## src/rtl/bnn_maxpool_stream_if.sv

```systemverilog
// rtl/bnn_maxpool_stream_if.sv - handshake bundle for the binary max/min pooling stream
`timescale 1ns/1ps
interface bnn_maxpool_stream_if #(
   parameter int CH = 16
);
   logic          iCLR;
   logic          iMODE;
   logic          iVALID;
   logic          oREADY;
   logic [CH-1:0] iDATA;
   logic          iLAST;
   logic          oVALID;
   logic          iREADY;
   logic [CH-1:0] oDATA;
   logic          oPARTIAL;

   modport slave (
      input  iCLR, iMODE, iVALID, iDATA, iLAST, iREADY,
      output oREADY, oVALID, oDATA, oPARTIAL
   );

   modport master (
      output iCLR, iMODE, iVALID, iDATA, iLAST, iREADY,
      input  oREADY, oVALID, oDATA, oPARTIAL
   );
endinterface

```

## src/rtl/bnn_maxpool_stream.sv

```systemverilog
// rtl/bnn_maxpool_stream.sv - streaming OR/AND pooling of binary activation vectors over POOL samples
`timescale 1ns/1ps
module bnn_maxpool_stream #(
   parameter int CH   = 16,
   parameter int POOL = 4
) (
   input logic                 iCLK,
   input logic                 iRSTn,
   bnn_maxpool_stream_if.slave bus
);
   localparam int CW = (POOL > 1) ? $clog2(POOL) : 1;

   logic [CW-1:0] cnt;
   logic [CH-1:0] acc;
   logic [CH-1:0] oData;
   logic [CH-1:0] merged;
   logic          modeReg;
   logic          oValid;
   logic          oPartial;
   logic          ready;
   logic          accept;
   logic          xfer;
   logic          firstSample;
   logic          lastSlot;
   logic          close;

   // A pending result that cannot leave blocks intake; a flush blocks everything.
   assign ready       = ~bus.iCLR & (~oValid | bus.iREADY);
   assign accept      = bus.iVALID & ready;
   assign xfer        = oValid & bus.iREADY & ~bus.iCLR;
   assign firstSample = (cnt == '0);
   assign lastSlot    = (cnt == CW'(POOL - 1));
   assign close       = accept & (lastSlot | bus.iLAST);

   always_comb begin
      merged = bus.iDATA;
      if (!firstSample) begin
         merged = modeReg ? (acc & bus.iDATA) : (acc | bus.iDATA);
      end
   end

   always_ff @(posedge iCLK or negedge iRSTn) begin
      if (!iRSTn) begin
         cnt      <= '0;
         acc      <= '0;
         modeReg  <= 1'b0;
         oData    <= '0;
         oValid   <= 1'b0;
         oPartial <= 1'b0;
      end else if (bus.iCLR) begin
         cnt    <= '0;
         acc    <= '0;
         oValid <= 1'b0;
      end else begin
         if (xfer) begin
            oValid <= 1'b0;
         end
         if (accept) begin
            acc <= merged;
            // Operator is fixed by the first sample of each window.
            if (firstSample) begin
               modeReg <= bus.iMODE;
            end
            if (close) begin
               cnt      <= '0;
               oData    <= merged;
               oValid   <= 1'b1;
               oPartial <= ~lastSlot;
            end else begin
               cnt <= cnt + 1'b1;
            end
         end
      end
   end

   assign bus.oREADY   = ready;
   assign bus.oVALID   = oValid;
   assign bus.oDATA    = oData;
   assign bus.oPARTIAL = oPartial;
endmodule
```

## src/flat_wrapper.sv

```systemverilog
// flat-port wrapper written by rule: the top's interface ports become plain ports
module bnn_maxpool_stream_flat 
#(
   parameter int CH   = 16,
   parameter int POOL = 4
)
  (iCLK, iRSTn, bus_iCLR, bus_iMODE, bus_iVALID, bus_iDATA, bus_iLAST, bus_iREADY, bus_oREADY, bus_oVALID, bus_oDATA, bus_oPARTIAL);
  bnn_maxpool_stream_if #(.CH(CH)) bus_i ();
  input logic iCLK;
  input logic iRSTn;
  input wire logic [$bits(bus_i.iCLR)-1:0] bus_iCLR;
  input wire logic [$bits(bus_i.iMODE)-1:0] bus_iMODE;
  input wire logic [$bits(bus_i.iVALID)-1:0] bus_iVALID;
  input wire logic [$bits(bus_i.iDATA)-1:0] bus_iDATA;
  input wire logic [$bits(bus_i.iLAST)-1:0] bus_iLAST;
  input wire logic [$bits(bus_i.iREADY)-1:0] bus_iREADY;
  output wire logic [$bits(bus_i.oREADY)-1:0] bus_oREADY;
  output wire logic [$bits(bus_i.oVALID)-1:0] bus_oVALID;
  output wire logic [$bits(bus_i.oDATA)-1:0] bus_oDATA;
  output wire logic [$bits(bus_i.oPARTIAL)-1:0] bus_oPARTIAL;
  assign bus_i.iCLR = bus_iCLR;
  assign bus_i.iMODE = bus_iMODE;
  assign bus_i.iVALID = bus_iVALID;
  assign bus_i.iDATA = bus_iDATA;
  assign bus_i.iLAST = bus_iLAST;
  assign bus_i.iREADY = bus_iREADY;
  assign bus_oREADY = bus_i.oREADY;
  assign bus_oVALID = bus_i.oVALID;
  assign bus_oDATA = bus_i.oDATA;
  assign bus_oPARTIAL = bus_i.oPARTIAL;
  bnn_maxpool_stream #(.CH(CH), .POOL(POOL)) u_core (.iCLK(iCLK), .iRSTn(iRSTn), .bus(bus_i));
endmodule
```

## config.mk

```make
export PLATFORM = asap7
export DESIGN_NAME = bnn_maxpool_stream_flat
export DESIGN_NICKNAME = d
export VERILOG_FILES = /design/src/rtl/bnn_maxpool_stream_if.sv /design/src/rtl/bnn_maxpool_stream.sv /design/src/flat_wrapper.sv
export SDC_FILE = /design/constraint.sdc
export NUM_CORES = 1
export LEC_CHECK = 0
export BUFFER_PORTS_ARGS = -buffer_cell BUFx2_ASAP7_75t_R
export CAP_MARGIN = 10
export CORE_MARGIN = 3
export CORE_UTILIZATION = 40
export CORNER = BC
export DETAILED_ROUTE_END_ITERATION = 8
export SYNTH_ARGS = -nofsm -noshare
export SYNTH_HDL_FRONTEND = slang
export SYNTH_SLANG_ARGS = --single-unit
```

## constraint.sdc

```tcl
# times in ps, capacitances in fF
create_clock -name iCLK -period 160 [get_ports iCLK]
set_input_delay 8 -clock iCLK [delete_from_list [all_inputs] [get_ports iCLK]]
set_output_delay 8 -clock iCLK [all_outputs]
set_load 5 [all_outputs]
```

## Word level (Yosys, flattened, before mapping)

Index checks and enable logic that the tools add are counted.

- $mul: 0
- Order comparisons: 0
- Shift-type cells: 0
- Muxes and demuxes: 11
- Bitwise operators: 12
- Reductions and logical operators: 4
- Add/subtract/negate cells: 1
- Equality and inequality tests: 1
- Div/mod/pow operators: 0

Operators with widths:

| cell | count |
|---|---|
| two-way mux 16 bit | 4 |
| AND 16 bit | 1 |
| bitwise OR 16 bit | 1 |
| two-way mux 2 bit | 3 |
| AND reduction 3 bit | 2 |
| AND 1 bit | 5 |
| two-way mux 1 bit | 4 |
| inverter 1 bit | 3 |
| adder 2 x 1 -> 2 bit (second input constant) | 1 |
| equality test 2 bit (second input constant) | 1 |
| zero test 2 bit | 1 |
| bitwise OR 1 bit | 2 |
| nonzero test 2 bit | 1 |

- RAM bits: 0
- Memories: 0
- Flip-flop bits (word level): 37
- Latch bits: 0
- Memory bits (read-only): 0
- Logic and storage cells: 35

## Longest topological paths before layout

Gate-level depths: netlist of the first run.

- Depth after elaboration: 8
- Gate-level depth with buffers: 6
- Mapped depth without buffers: 4

## Least setup slack after synthesis of the first run

OpenSTA, ideal clock, no wires.

- Path kind: register -> register
- Start: register u_core.oValid (netlist: u_core.bus.oVALID)
- End: register u_core.cnt[1]
- Path slack: -8.4 ps
- Cell stages (with the launch flop): 7
- Buffers on the path: 2
- Period minus slack after synthesis: 168.4 ps
- Arrival: 153.4 ps
- Library setup time: 15.0 ps
- Path through: DFFASRHQNx1 > NOR2x1 > OR3x1 > BUFx3 > BUFx6f > OR4x1 > OAI21x1

- Cells in the longest elaborated chain, start to end: 8
- Elaborated cells on any way between the ends: 9
- Classes of those cells: mux: 3; bitwise: 5; reduce/logical: 1

RTL lines:

| what | line | source |
|---|---|---|
| start: declaration | bnn_maxpool_stream.sv:18 | `logic oValid;` |
| start signal: assignment | bnn_maxpool_stream.sv:48 | `oValid <= 1'b0;` |
| start signal: assignment | bnn_maxpool_stream.sv:53 | `oValid <= 1'b0;` |
| start signal: assignment | bnn_maxpool_stream.sv:56 | `oValid <= 1'b0;` |
| inverter 1 bit (*) | bnn_maxpool_stream.sv:28 | `assign ready = ~bus.iCLR & (~oValid \| bus.iREADY);` |
| bitwise OR 1 bit (*) | bnn_maxpool_stream.sv:28 |  |
| AND 1 bit (*) | bnn_maxpool_stream.sv:28 |  |
| AND 1 bit (*) | bnn_maxpool_stream.sv:29 | `assign accept = bus.iVALID & ready;` |
| AND 1 bit | bnn_maxpool_stream.sv:33 | `assign close = accept & (lastSlot \| bus.iLAST);` |
| two-way mux 2 bit | bnn_maxpool_stream.sv:64 | `if (close) begin` |
| two-way mux 2 bit | bnn_maxpool_stream.sv:58 | `if (accept) begin` |
| two-way mux 2 bit | bnn_maxpool_stream.sv:50 | `end else if (bus.iCLR) begin` |
| end signal: assignment | bnn_maxpool_stream.sv:70 | `cnt <= cnt + 1'b1;` |
| end: declaration | bnn_maxpool_stream.sv:13 | `logic [CW-1:0] cnt;` |

Mark *: on every way between the ends. The rest lies on a longest branch, timed or not. The select of a mux whose other input is x is not followed.
A chain may end at the register's enable or synchronous reset.

## Worst setup path in the final report of the first run

- Start: register u_core.oValid (netlist: u_core.bus.oVALID)
- End: register u_core.oData[15] (netlist: u_core.bus.oDATA[15])

- Cells in the longest elaborated chain, start to end: 6

RTL lines:

| what | line | source |
|---|---|---|
| inverter 1 bit (*) | bnn_maxpool_stream.sv:28 |  |
| bitwise OR 1 bit (*) | bnn_maxpool_stream.sv:28 |  |
| AND 1 bit (*) | bnn_maxpool_stream.sv:28 |  |
| AND 1 bit (*) | bnn_maxpool_stream.sv:29 |  |
| AND 1 bit | bnn_maxpool_stream.sv:33 |  |
| AND reduction 3 bit (no line) (*) | n/a |  |
| end signal: assignment | bnn_maxpool_stream.sv:66 | `oData <= merged;` |
| end: declaration | bnn_maxpool_stream.sv:15 | `logic [CH-1:0] oData;` |

Mark *: on every way between the ends. The rest lies on a longest branch, timed or not.

==> results of run 1 <==
==> timing repair <==
action | 4_1_cts | 5_1_grt
pin swaps | 1 | 6
cloned | 1 | 1
setup endpoints to repair | 15 | 34
hold buffers | 27 | 0
resized for setup | 2 | 2
setup buffers | 1 | 3
hold endpoints to repair | 72 | 0
==> synth_stat cells <==
cell type and n:
AND2x2 1, AND3x1 16, AO21x1 50, AOI21x1 1, AOI22x1 1, BUFx2 5
BUFx3 4, BUFx6f 3, DFFASRHQNx1 37, INVx1 37, INVx4 1, NAND2x1 2
NAND2x2 1, NOR2x1 3, OA211x2 1, OA21x2 35, OAI21x1 1, OR2x2 2
OR3x1 2, OR4x1 1, OR5x1 1, TIEHIx1 1
==> sequential cells by signal, indices dropped and copies added, names as in the netlist <==
name                 cells
u_core.bus.oVALID        1
u_core.bus.oDATA        16
u_core.cnt               2
u_core.modeReg           1
u_core.acc              16
u_core.bus.oPARTIAL      1
==> layout make-up <==
type / count / area, sq um / share of cell area [%]
well taps: 60 / 1.75 / 4.63
tie cells: 37 / 1.62 / 4.28
clock inverters: 2 / 0.160 / 0.425
inverters: 38 / 1.71 / 4.52
clock buffers: 6 / 0.539 / 1.43
flip-flops and latches: 37 / 14.0 / 37.1
repair buffers: 84 / 6.55 / 17.3
multi-input cells: 120 / 11.4 / 30.3
==> power groups by stage <==
stage	Sequential, W	Clock [W]	Combinational (W)
floorplan	0.000338	0	0.000234
global placement	0.000339	0	0.000312
detailed placement	0.000340	0	0.000314
CTS	0.000331	0.000208	0.000332
global route	0.000334	0.000217	0.000351
finish	0.000331	0.000202	0.000334
==> worst min-delay path by stage <==
stage                endpoint  slack (ps)
2_1_floorplan   u_core.acc[0]          -9
5_1_grt        u_core.modeReg           2
3_3_place_gp    u_core.cnt[0]          25
3_5_place_dp    u_core.cnt[0]          25
6_report       u_core.modeReg           5
4_1_cts        u_core.modeReg           3
==> tightest hold or removal path: cells and delay by family <==
family / cells / cell delay [ps]
buf+inv: 2 / 18
compound gates: 1 / 11
simple gates: 2 / 22
==> kinds of logic (layout without fill, tap and decap cells) <==
family / Yosys count / count (layout)
other cells: 1 / 37
compound gates: 89 / 90
buf+inv: 50 / 130
flops: 37 / 37
simple gates: 29 / 30
==> per-stage QoR <==
step	total power [W]	util (%)	cells
after detailed placement	0.000654	51.1	343
after CTS	0.000871	55.5	380
after floorplan	0.000572	-	242
after global routing	0.000901	56.1	384
final	0.000867	56.1	384
after global placement	0.000652	51.1	343
==> per-layer routing <==
metal | vias to the layer above | track usage (%)
M7 | - | 0
M6 | 0 | 0
M5 | 0 | 2.11
M4 | 30 | 1.75
M3 | 106 | 7.51
M2 | 1193 | 7.74
M1 | 880 | -
==> metrics.cfg, run 1 <==
[run_status]
status = finished clean

[route]
m3_length_um = 315
ant_nets = 0
wl_m2_um = 252
vias = 2209
drtPass1Iterations = 3
m4_length_um = 56
top_layer_used = M5
via_per_inst = 5.75
wl_per_cell_um = 1.76
first_iter_violations = 58
drc_errors = 0
routed_wirelength_um = 675

[sta]
holdWs_ps = 4.86
finalSetupViolCount = 0
setup_tns_ps = 0
finalWorstSetupSlack_ps = 3.09
skew_ps = 3.40
slew_viol_final = 0
worst_pin_slew_ps = 115
finalHoldViolations = 0
relSlewSlack_pct = 64.1
period_minus_slack_ps = 157
post-route-period-util_pct = 98.1
fmax_mhz = 6370
rsz0062_at_grt = yes

[logic_synthesis]
seq_area_frac_synth_pct = 50.1
syn-cell-area_sq_um = 28.0
yosys.area_share.adder_pct = 0
synth_cells = 206
yosys-top-cells-area = DFFASRHQNx1 (50%), AO21x1 (16%), OA21x2 (13%)
yosys.area_share.xor_xnor_pct = 0
syn_area_per_cell_sq_um = 0.136
yosysWarnings = 1
ys_types = 22
synth.largest_area_cell = DFFASRHQNx1
yosys.area_share.simple_pct = 9.42
synth-seq-cells = 37
synth_comb_area_leader = compound AO/OA/AOI/OAI gates
synth_compound_gate_area_share_pct = 30.1
synth_top_area_share_pct = 50.1

[floorplan]
io-pin-count = 42
die_area_sq_um = 206
core_area_sq_um = 67.4
dieWidth_um = 14.4
die_h_um = 14.4
fp-row-count = 30
start_util_pct = 41.6

[setup_path]
cp.depth = 4
crit_buf_inv = 1
cp_max_fo = 13
crit_chain = OA211x2, BUFx3, AO21x1, OA21x2
crit_family = compound AO/OA/AOI/OAI gates
critPathKind = register to register
crit_path_end = u_core.bus.oDATA[15]
slowest_stage = DFFASRHQNx1
arrival_ps = 184
crit_required_ps = 187
reg2reg_to = u_core.bus.oDATA[15]
setup.worst_path.start = u_core.bus.oVALID
timing.rr.start = u_core.bus.oVALID
start_kind = register
cp-end-kind = register
regToRegSetupSlack_ps = 3
rr_worst_depth = 4
critPathMaxStageDelay_ps = 51

[grt]
overflow = 0
grt_pass1_wl_um = 1040
track_usage_pct = 3.91
grt_max_degree = 35
grt_pass1_vias = 2102

[power]
pwr-share-comb_pct = 38.5
p_switching_w = 0.000314
irDropWorstVdd_mv = 4.25
p_leak_nw = 18.3
pwr-share-clk_pct = 23.3
power_report.internal_total_w = 0.000553
seqPwrFrac_pct = 38.2
switching_share_pct = 36.2
p_per_area_nw_per_um2 = 23000

[min_path]
hold_path_depth = 5
min_from = bus_iVALID
min_path_type = input port to register

[clock_tree]
cts_tree = built
path_clk_slew_ps = 27
cts.sinks = 37
cts.path.max_buffers = 2
clk_latency_ps = 39
ctsHtreeMaxLevel = 2
root_buffer = BUFx2
numCtsBuffers = 5

[placement]
dp_hpwl_um = 482
place_congestion = 0.520
place_ws_ps = 2.17
io_buffers = 41
dpl-instance-area_sq_um = 34.4

[layout]
final_area_sq_um = 37.8
area_growth_pct = 34.9
nNetsFinal = 346
mostFrequentLayoutCell = BUFx2
drive_gt1_share_pct = 42.0
final_cell_mix = BUFx2 (72), AO21x1 (50), INVx1 (37), DFFASRHQNx1 (37), TIEHIx1 (37)
nFillCells = 398
num_antenna_cells = 0

[flow_run]
max-cap-violations = 0

Note: power is estimated with default switching activity, not from simulation.
==> run 2: changes to the inputs <==
--- a/config.mk
+++ b/config.mk
@@ -5,7 +5,7 @@
 export SDC_FILE = /design/constraint.sdc
 export NUM_CORES = 1
 export LEC_CHECK = 0
-export BUFFER_PORTS_ARGS = -buffer_cell BUFx2_ASAP7_75t_R
+export BUFFER_PORTS_ARGS = -buffer_cell BUFx4_ASAP7_75t_R
 export CAP_MARGIN = 10
 export CORE_MARGIN = 3
 export CORE_UTILIZATION = 40
==> run 2 against run 1 <==
  * Register-to-register slack about the same
  * Power is 8.9% higher
  * Sequential cell count did not move
  * Final area grew 2.5%
  * Sequential power barely moved
  * Clock skew down 0.64 ps
  * Wire length increased by 1.2%
  * Combinational power up 7.2%
  * Utilization increased by 1.4 points
  * Final cell count down 1.8%
  * First-iteration DRC count is 12% higher
  * Critical path depth increased by 1
  * Critical path type unchanged
  * Critical endpoint is now u_core.cnt[0]
==> metrics.cfg, run 2 (same netlist as run 1, synthesis figures left out) <==
[floorplan]
io-pin-count = 42
die_area_sq_um = 206
die_h_um = 14.4
core_area_sq_um = 67.4
dieWidth_um = 14.4
start_util_pct = 41.6
fp-row-count = 30

[min_path]
hold_path_depth = 3
min_from = bus_iDATA[11]
hold_end = u_core.acc[11]
min_path_type = input port to register

[route]
m4_length_um = 60
first_iter_violations = 65
wl_per_cell_um = 1.81
drtPass1Iterations = 2
ant_nets = 0
m3_length_um = 320
vias = 2169
wl_m2_um = 253
drc_errors = 0
via_per_inst = 5.75
routed_wirelength_um = 683

[clock_tree]
cts.path.max_buffers = 2
path_clk_slew_ps = 25
clk_latency_ps = 38
ctsHtreeMaxLevel = 2
cts_tree = built
numCtsBuffers = 5
root_buffer = BUFx2
cts.sinks = 37

[grt]
grt_max_degree = 38
grt_pass1_wl_um = 1010
track_usage_pct = 3.80
grt_pass1_vias = 2061
overflow = 0

[run_status]
status = finished clean

[sta]
post-route-period-util_pct = 98.0
holdWs_ps = 1.44
worst_pin_slew_ps = 134
finalHoldViolations = 0
fmax_mhz = 6380
finalSetupViolCount = 0
slew_viol_final = 0
period_minus_slack_ps = 157
skew_ps = 2.75
rsz0062_at_grt = no
relSlewSlack_pct = 58.1

[setup_path]
reg2reg_to = u_core.cnt[0]
timing.rr.start = u_core.bus.oVALID
start_kind = register
rr_worst_depth = 5
crit_required_ps = 188
slowest_stage = DFFASRHQNx1
arrival_ps = 185
regToRegSetupSlack_ps = 3
cp_max_fo = 5
critPathMaxStageDelay_ps = 50
critPathKind = register to register
cp-end-kind = register
crit_chain = NOR2x1, OR3x2, OR3x1, AOI21x1, BUFx2

[layout]
seqCellArea_sq_um = 14.0
nNetsFinal = 339
area_growth_pct = 38.3
final_cell_mix = AO21x1 (50), BUFx4 (40), INVx1 (37), DFFASRHQNx1 (37), TIEHIx1 (37)
mostFrequentLayoutCell = AO21x1
final_util_pct = 57.5
nFillCells = 398
multi_input_area_sq_um = 11.4
num_antenna_cells = 0
drive_gt1_share_pct = 40.7

[flow_run]
max-cap-violations = 0

[placement]
place_congestion = 0.521
dp_hpwl_um = 491
io_buffers = 41

[power]
design_power_total_w = 0.000944
p_per_area_nw_per_um2 = 24400
p_leak_nw = 19.7
irDropWorstVdd_mv = 5.53

-- run 2: cell count changes in the layout (fill, tap and decap cells not counted) --
cell	before	now
BUFx2	72	25
BUFx8	1	2
BUFx12	0	1
BUFx6f	3	4
INVx3	1	0
BUFx3	14	13
INVx4	2	1
BUFx4	0	40
-- run 2: what timing repair did --
action                                 CTS  global route
endpoints found under the hold margin   42            10
gates resized for setup                  1             4
pin swaps                                1             6
cloned                                   0             2
setup buffers                            1             3
hold buffers                            10            10
setup endpoints to repair               13            31
-- run 2: layer usage --
layer  track usage [%]  share of wire, %  vias to the layer above
M1                   -                 -                      866
M2                7.23                37                     1178
M3                7.41                47                       94
M4                2.02               8.8                       31
M5                1.92               7.0                        0
M6                   0                 0                        0
M7                   0                 0                        -
-- run 2: final cells by class --
cell class,instances,share of cell area (%)
flip-flops and latches,37,36.2
multi-input cells,120,29.5
repair buffers,77,18.7
well taps,60,4.52
inverters,38,4.40
tie cells,37,4.18
clock buffers,8,2.45
-- run 2: stage by stage --
stage	setup WS [ps]	instances	TNS, ps	area [sq um]
global route	0.269	377	0	38.7
CTS	-0.528	362	-1.88	37.4
global placement	4.07	343	0	35.6
detailed placement	3.39	343	0	35.6
finish	3.15	377	0	38.7
floorplan	-6.62	242	-87.0	29.6
-- run 2: how the worst max path moves through the flow --
stage                     slack [ps]  cells after the start         startpoint             endpoint
final                              3                      5  u_core.bus.oVALID        u_core.cnt[0]
after global routing             0.3                      4  u_core.bus.oVALID           bus_oREADY
after CTS                       -0.5                      4      u_core.cnt[0]  u_core.bus.oDATA[0]
after detailed placement           3                      4      u_core.cnt[0]  u_core.bus.oDATA[5]
after global placement             4                      4      u_core.cnt[0]  u_core.bus.oDATA[4]
after floorplan                   -7                      6  u_core.bus.oVALID        u_core.cnt[1]
-- run 2: worst max-delay path, delay by kind of cell (launching register included) --
family,cells,cell delay [ps]
flops,1,50
compound gates,1,8
buf+inv,1,13
simple gates,3,74
-- run 2: power by group --
group / internal, W / total, W / switching, W / leakage, nW
sequential: 0.000317 / 0.000331 / 0.0000147 / 4.14
combinational: 0.000183 / 0.000358 / 0.000175 / 14.8
clock: 0.000140 / 0.000255 / 0.000115 / 0.750
total: 0.000640 / 0.000944 / 0.000305 / 19.7
==> run 3: changes to the inputs <==
--- a/config.mk
+++ b/config.mk
@@ -11,6 +11,7 @@
 export CORE_UTILIZATION = 40
 export CORNER = BC
 export DETAILED_ROUTE_END_ITERATION = 8
+export REMOVE_ABC_BUFFERS = 1
 export SYNTH_ARGS = -nofsm -noshare
 export SYNTH_HDL_FRONTEND = slang
 export SYNTH_SLANG_ARGS = --single-unit
==> run 3 against run 2 <==
  * Largest cell class unchanged
  * Maximum frequency is 1.0% higher
  * Hold slack worse by 0.093 ps
  * Clock-buffer cell count is 2 lower
  * Combinational power is 4% lower
  * Power is 7.8% lower
  * Critical path type unchanged
  * Final cell count is 5.0% lower
  * Non-clock buffer count is 17 lower
  * Global-route usage hardly changed
  * Sequential cell count stayed put
  * Wire length is 1.8% lower
==> metrics.cfg, run 3 (same netlist as run 1, synthesis figures left out) <==
[grt]
grt_pass1_wl_um = 1010
grt_max_degree = 38
grt_pass1_vias = 2013
overflow = 0
track_usage_pct = 3.76

[floorplan]
start_util_pct = 41.6
dieWidth_um = 14.4
core_area_sq_um = 67.4
fp-row-count = 30
die_area_sq_um = 206
die_h_um = 14.4
io-pin-count = 42

[layout]
multi_input_area_sq_um = 11.4
drive_gt1_share_pct = 36.9
final_util_pct = 55.1
final_cell_mix = AO21x1 (50), BUFx4 (40), INVx1 (37), DFFASRHQNx1 (37), TIEHIx1 (37)
nFillCells = 438
num_antenna_cells = 0
nNetsFinal = 322
seqCellArea_sq_um = 14.0
mostFrequentLayoutCell = AO21x1
area_growth_pct = 32.5

[route]
drtPass1Iterations = 4
wl_per_cell_um = 1.87
drc_errors = 0
m4_length_um = 73
m3_length_um = 314
via_per_inst = 6.02
wl_m2_um = 249
vias = 2154
ant_nets = 0
first_iter_violations = 50
routed_wirelength_um = 671

[setup_path]
start_kind = register
cp-end-kind = register
crit_required_ps = 187
arrival_ps = 182
cp_max_fo = 4
critPathKind = register to register

[sta]
setup_tns_ps = 0
slew_viol_final = 0
fmax_mhz = 6440
finalSetupViolCount = 0
skew_ps = 2.09
post-route-period-util_pct = 97.1
rsz0062_at_grt = no
relSlewSlack_pct = 58.9
worst_pin_slew_ps = 131
finalHoldViolations = 0
period_minus_slack_ps = 155

[clock_tree]
ctsHtreeMaxLevel = 2
cts_tree = built
cts.sinks = 37
clk_latency_ps = 37
path_clk_slew_ps = 24
root_buffer = BUFx2
cts.path.max_buffers = 2
numCtsBuffers = 5

[min_path]
min_path_type = input port to register

[placement]
dp_hpwl_um = 486
place_congestion = 0.509
io_buffers = 41

[flow_run]
max-cap-violations = 0

[power]
design_power_total_w = 0.000871
p_leak_nw = 18.5
p_per_area_nw_per_um2 = 23500
irDropWorstVdd_mv = 4.84

[run_status]
status = finished clean

-- run 3: cell count changes in the layout (fill, tap and decap cells not counted) --
cell	delta
BUFx2	-13
BUFx3	-5
BUFx4f	+1
BUFx8	-2
-- run 3: layout make-up --
cell class / count / area share (%)
tie cells: 37 / 4.36
well taps: 60 / 4.71
clock buffers: 6 / 1.61
flip-flops and latches: 37 / 37.8
inverters: 38 / 4.60
repair buffers: 60 / 16.1
multi-input cells: 120 / 30.8
-- run 3: stage by stage --
step           setup WS [ps]  instances  instance area, sq um  hold slack [ps]
6_report                4.71        358                  37.1             1.34
5_1_grt                0.704        358                  37.1           0.0184
4_1_cts               0.0553        355                  36.7            0.463
3_5_place_dp            3.48        342                  35.6             22.2
3_3_place_gp            4.75        342                  35.6             22.6
2_1_floorplan          -17.6        230                  28.4            -8.90
-- run 3: path summary, 6_finish.rpt --
kind	from	end	slack [ps]	depth (start not counted)
max	u_core.cnt[0]	u_core.modeReg	5	5
min	bus_iDATA[15]	u_core.acc[15]	1	3
max reg2reg	u_core.cnt[0]	u_core.modeReg	5	5
min reg2reg	u_core.bus.oPARTIAL	u_core.bus.oPARTIAL	42	1
max in group asynchronous	iRSTn	u_core.bus.oDATA[13]	112	3
min in group asynchronous	iRSTn	u_core.bus.oDATA[1]	13	3
-- run 3: routing by layer --
layer  GRT usage [%]  up-vias  share of wire, %
M1                 -      830                 -
M2              7.42     1188                37
M3              7.12      110                47
M4              2.34       26                11
M5              1.51        0               5.1
M6                 0        0                 0
M7                 0        -                 0
-- run 3: repair_timing --
item	4_1_cts	5_1_grt
hold endpoints to repair	40	0
resized for setup	0	4
hold buffers	7	0
setup endpoints to repair	0	32
setup buffers	0	1
-- run 3: report_power, final --
group          total [W]  internal, W  switching (W)  leakage (nW)
combinational   0.000344     0.000174       0.000170          14.0
sequential      0.000332     0.000317      0.0000155          4.14
clock           0.000194    0.0000845       0.000110         0.446
total           0.000871     0.000576       0.000295          18.5
-- run 3: critical path, cell delays in order (launching register included) --
cell,delay [ps]
DFFASRHQNx1,52
INVx1,16
BUFx3,19
OR5x1,31
NAND2x1,10
OA21x2,17
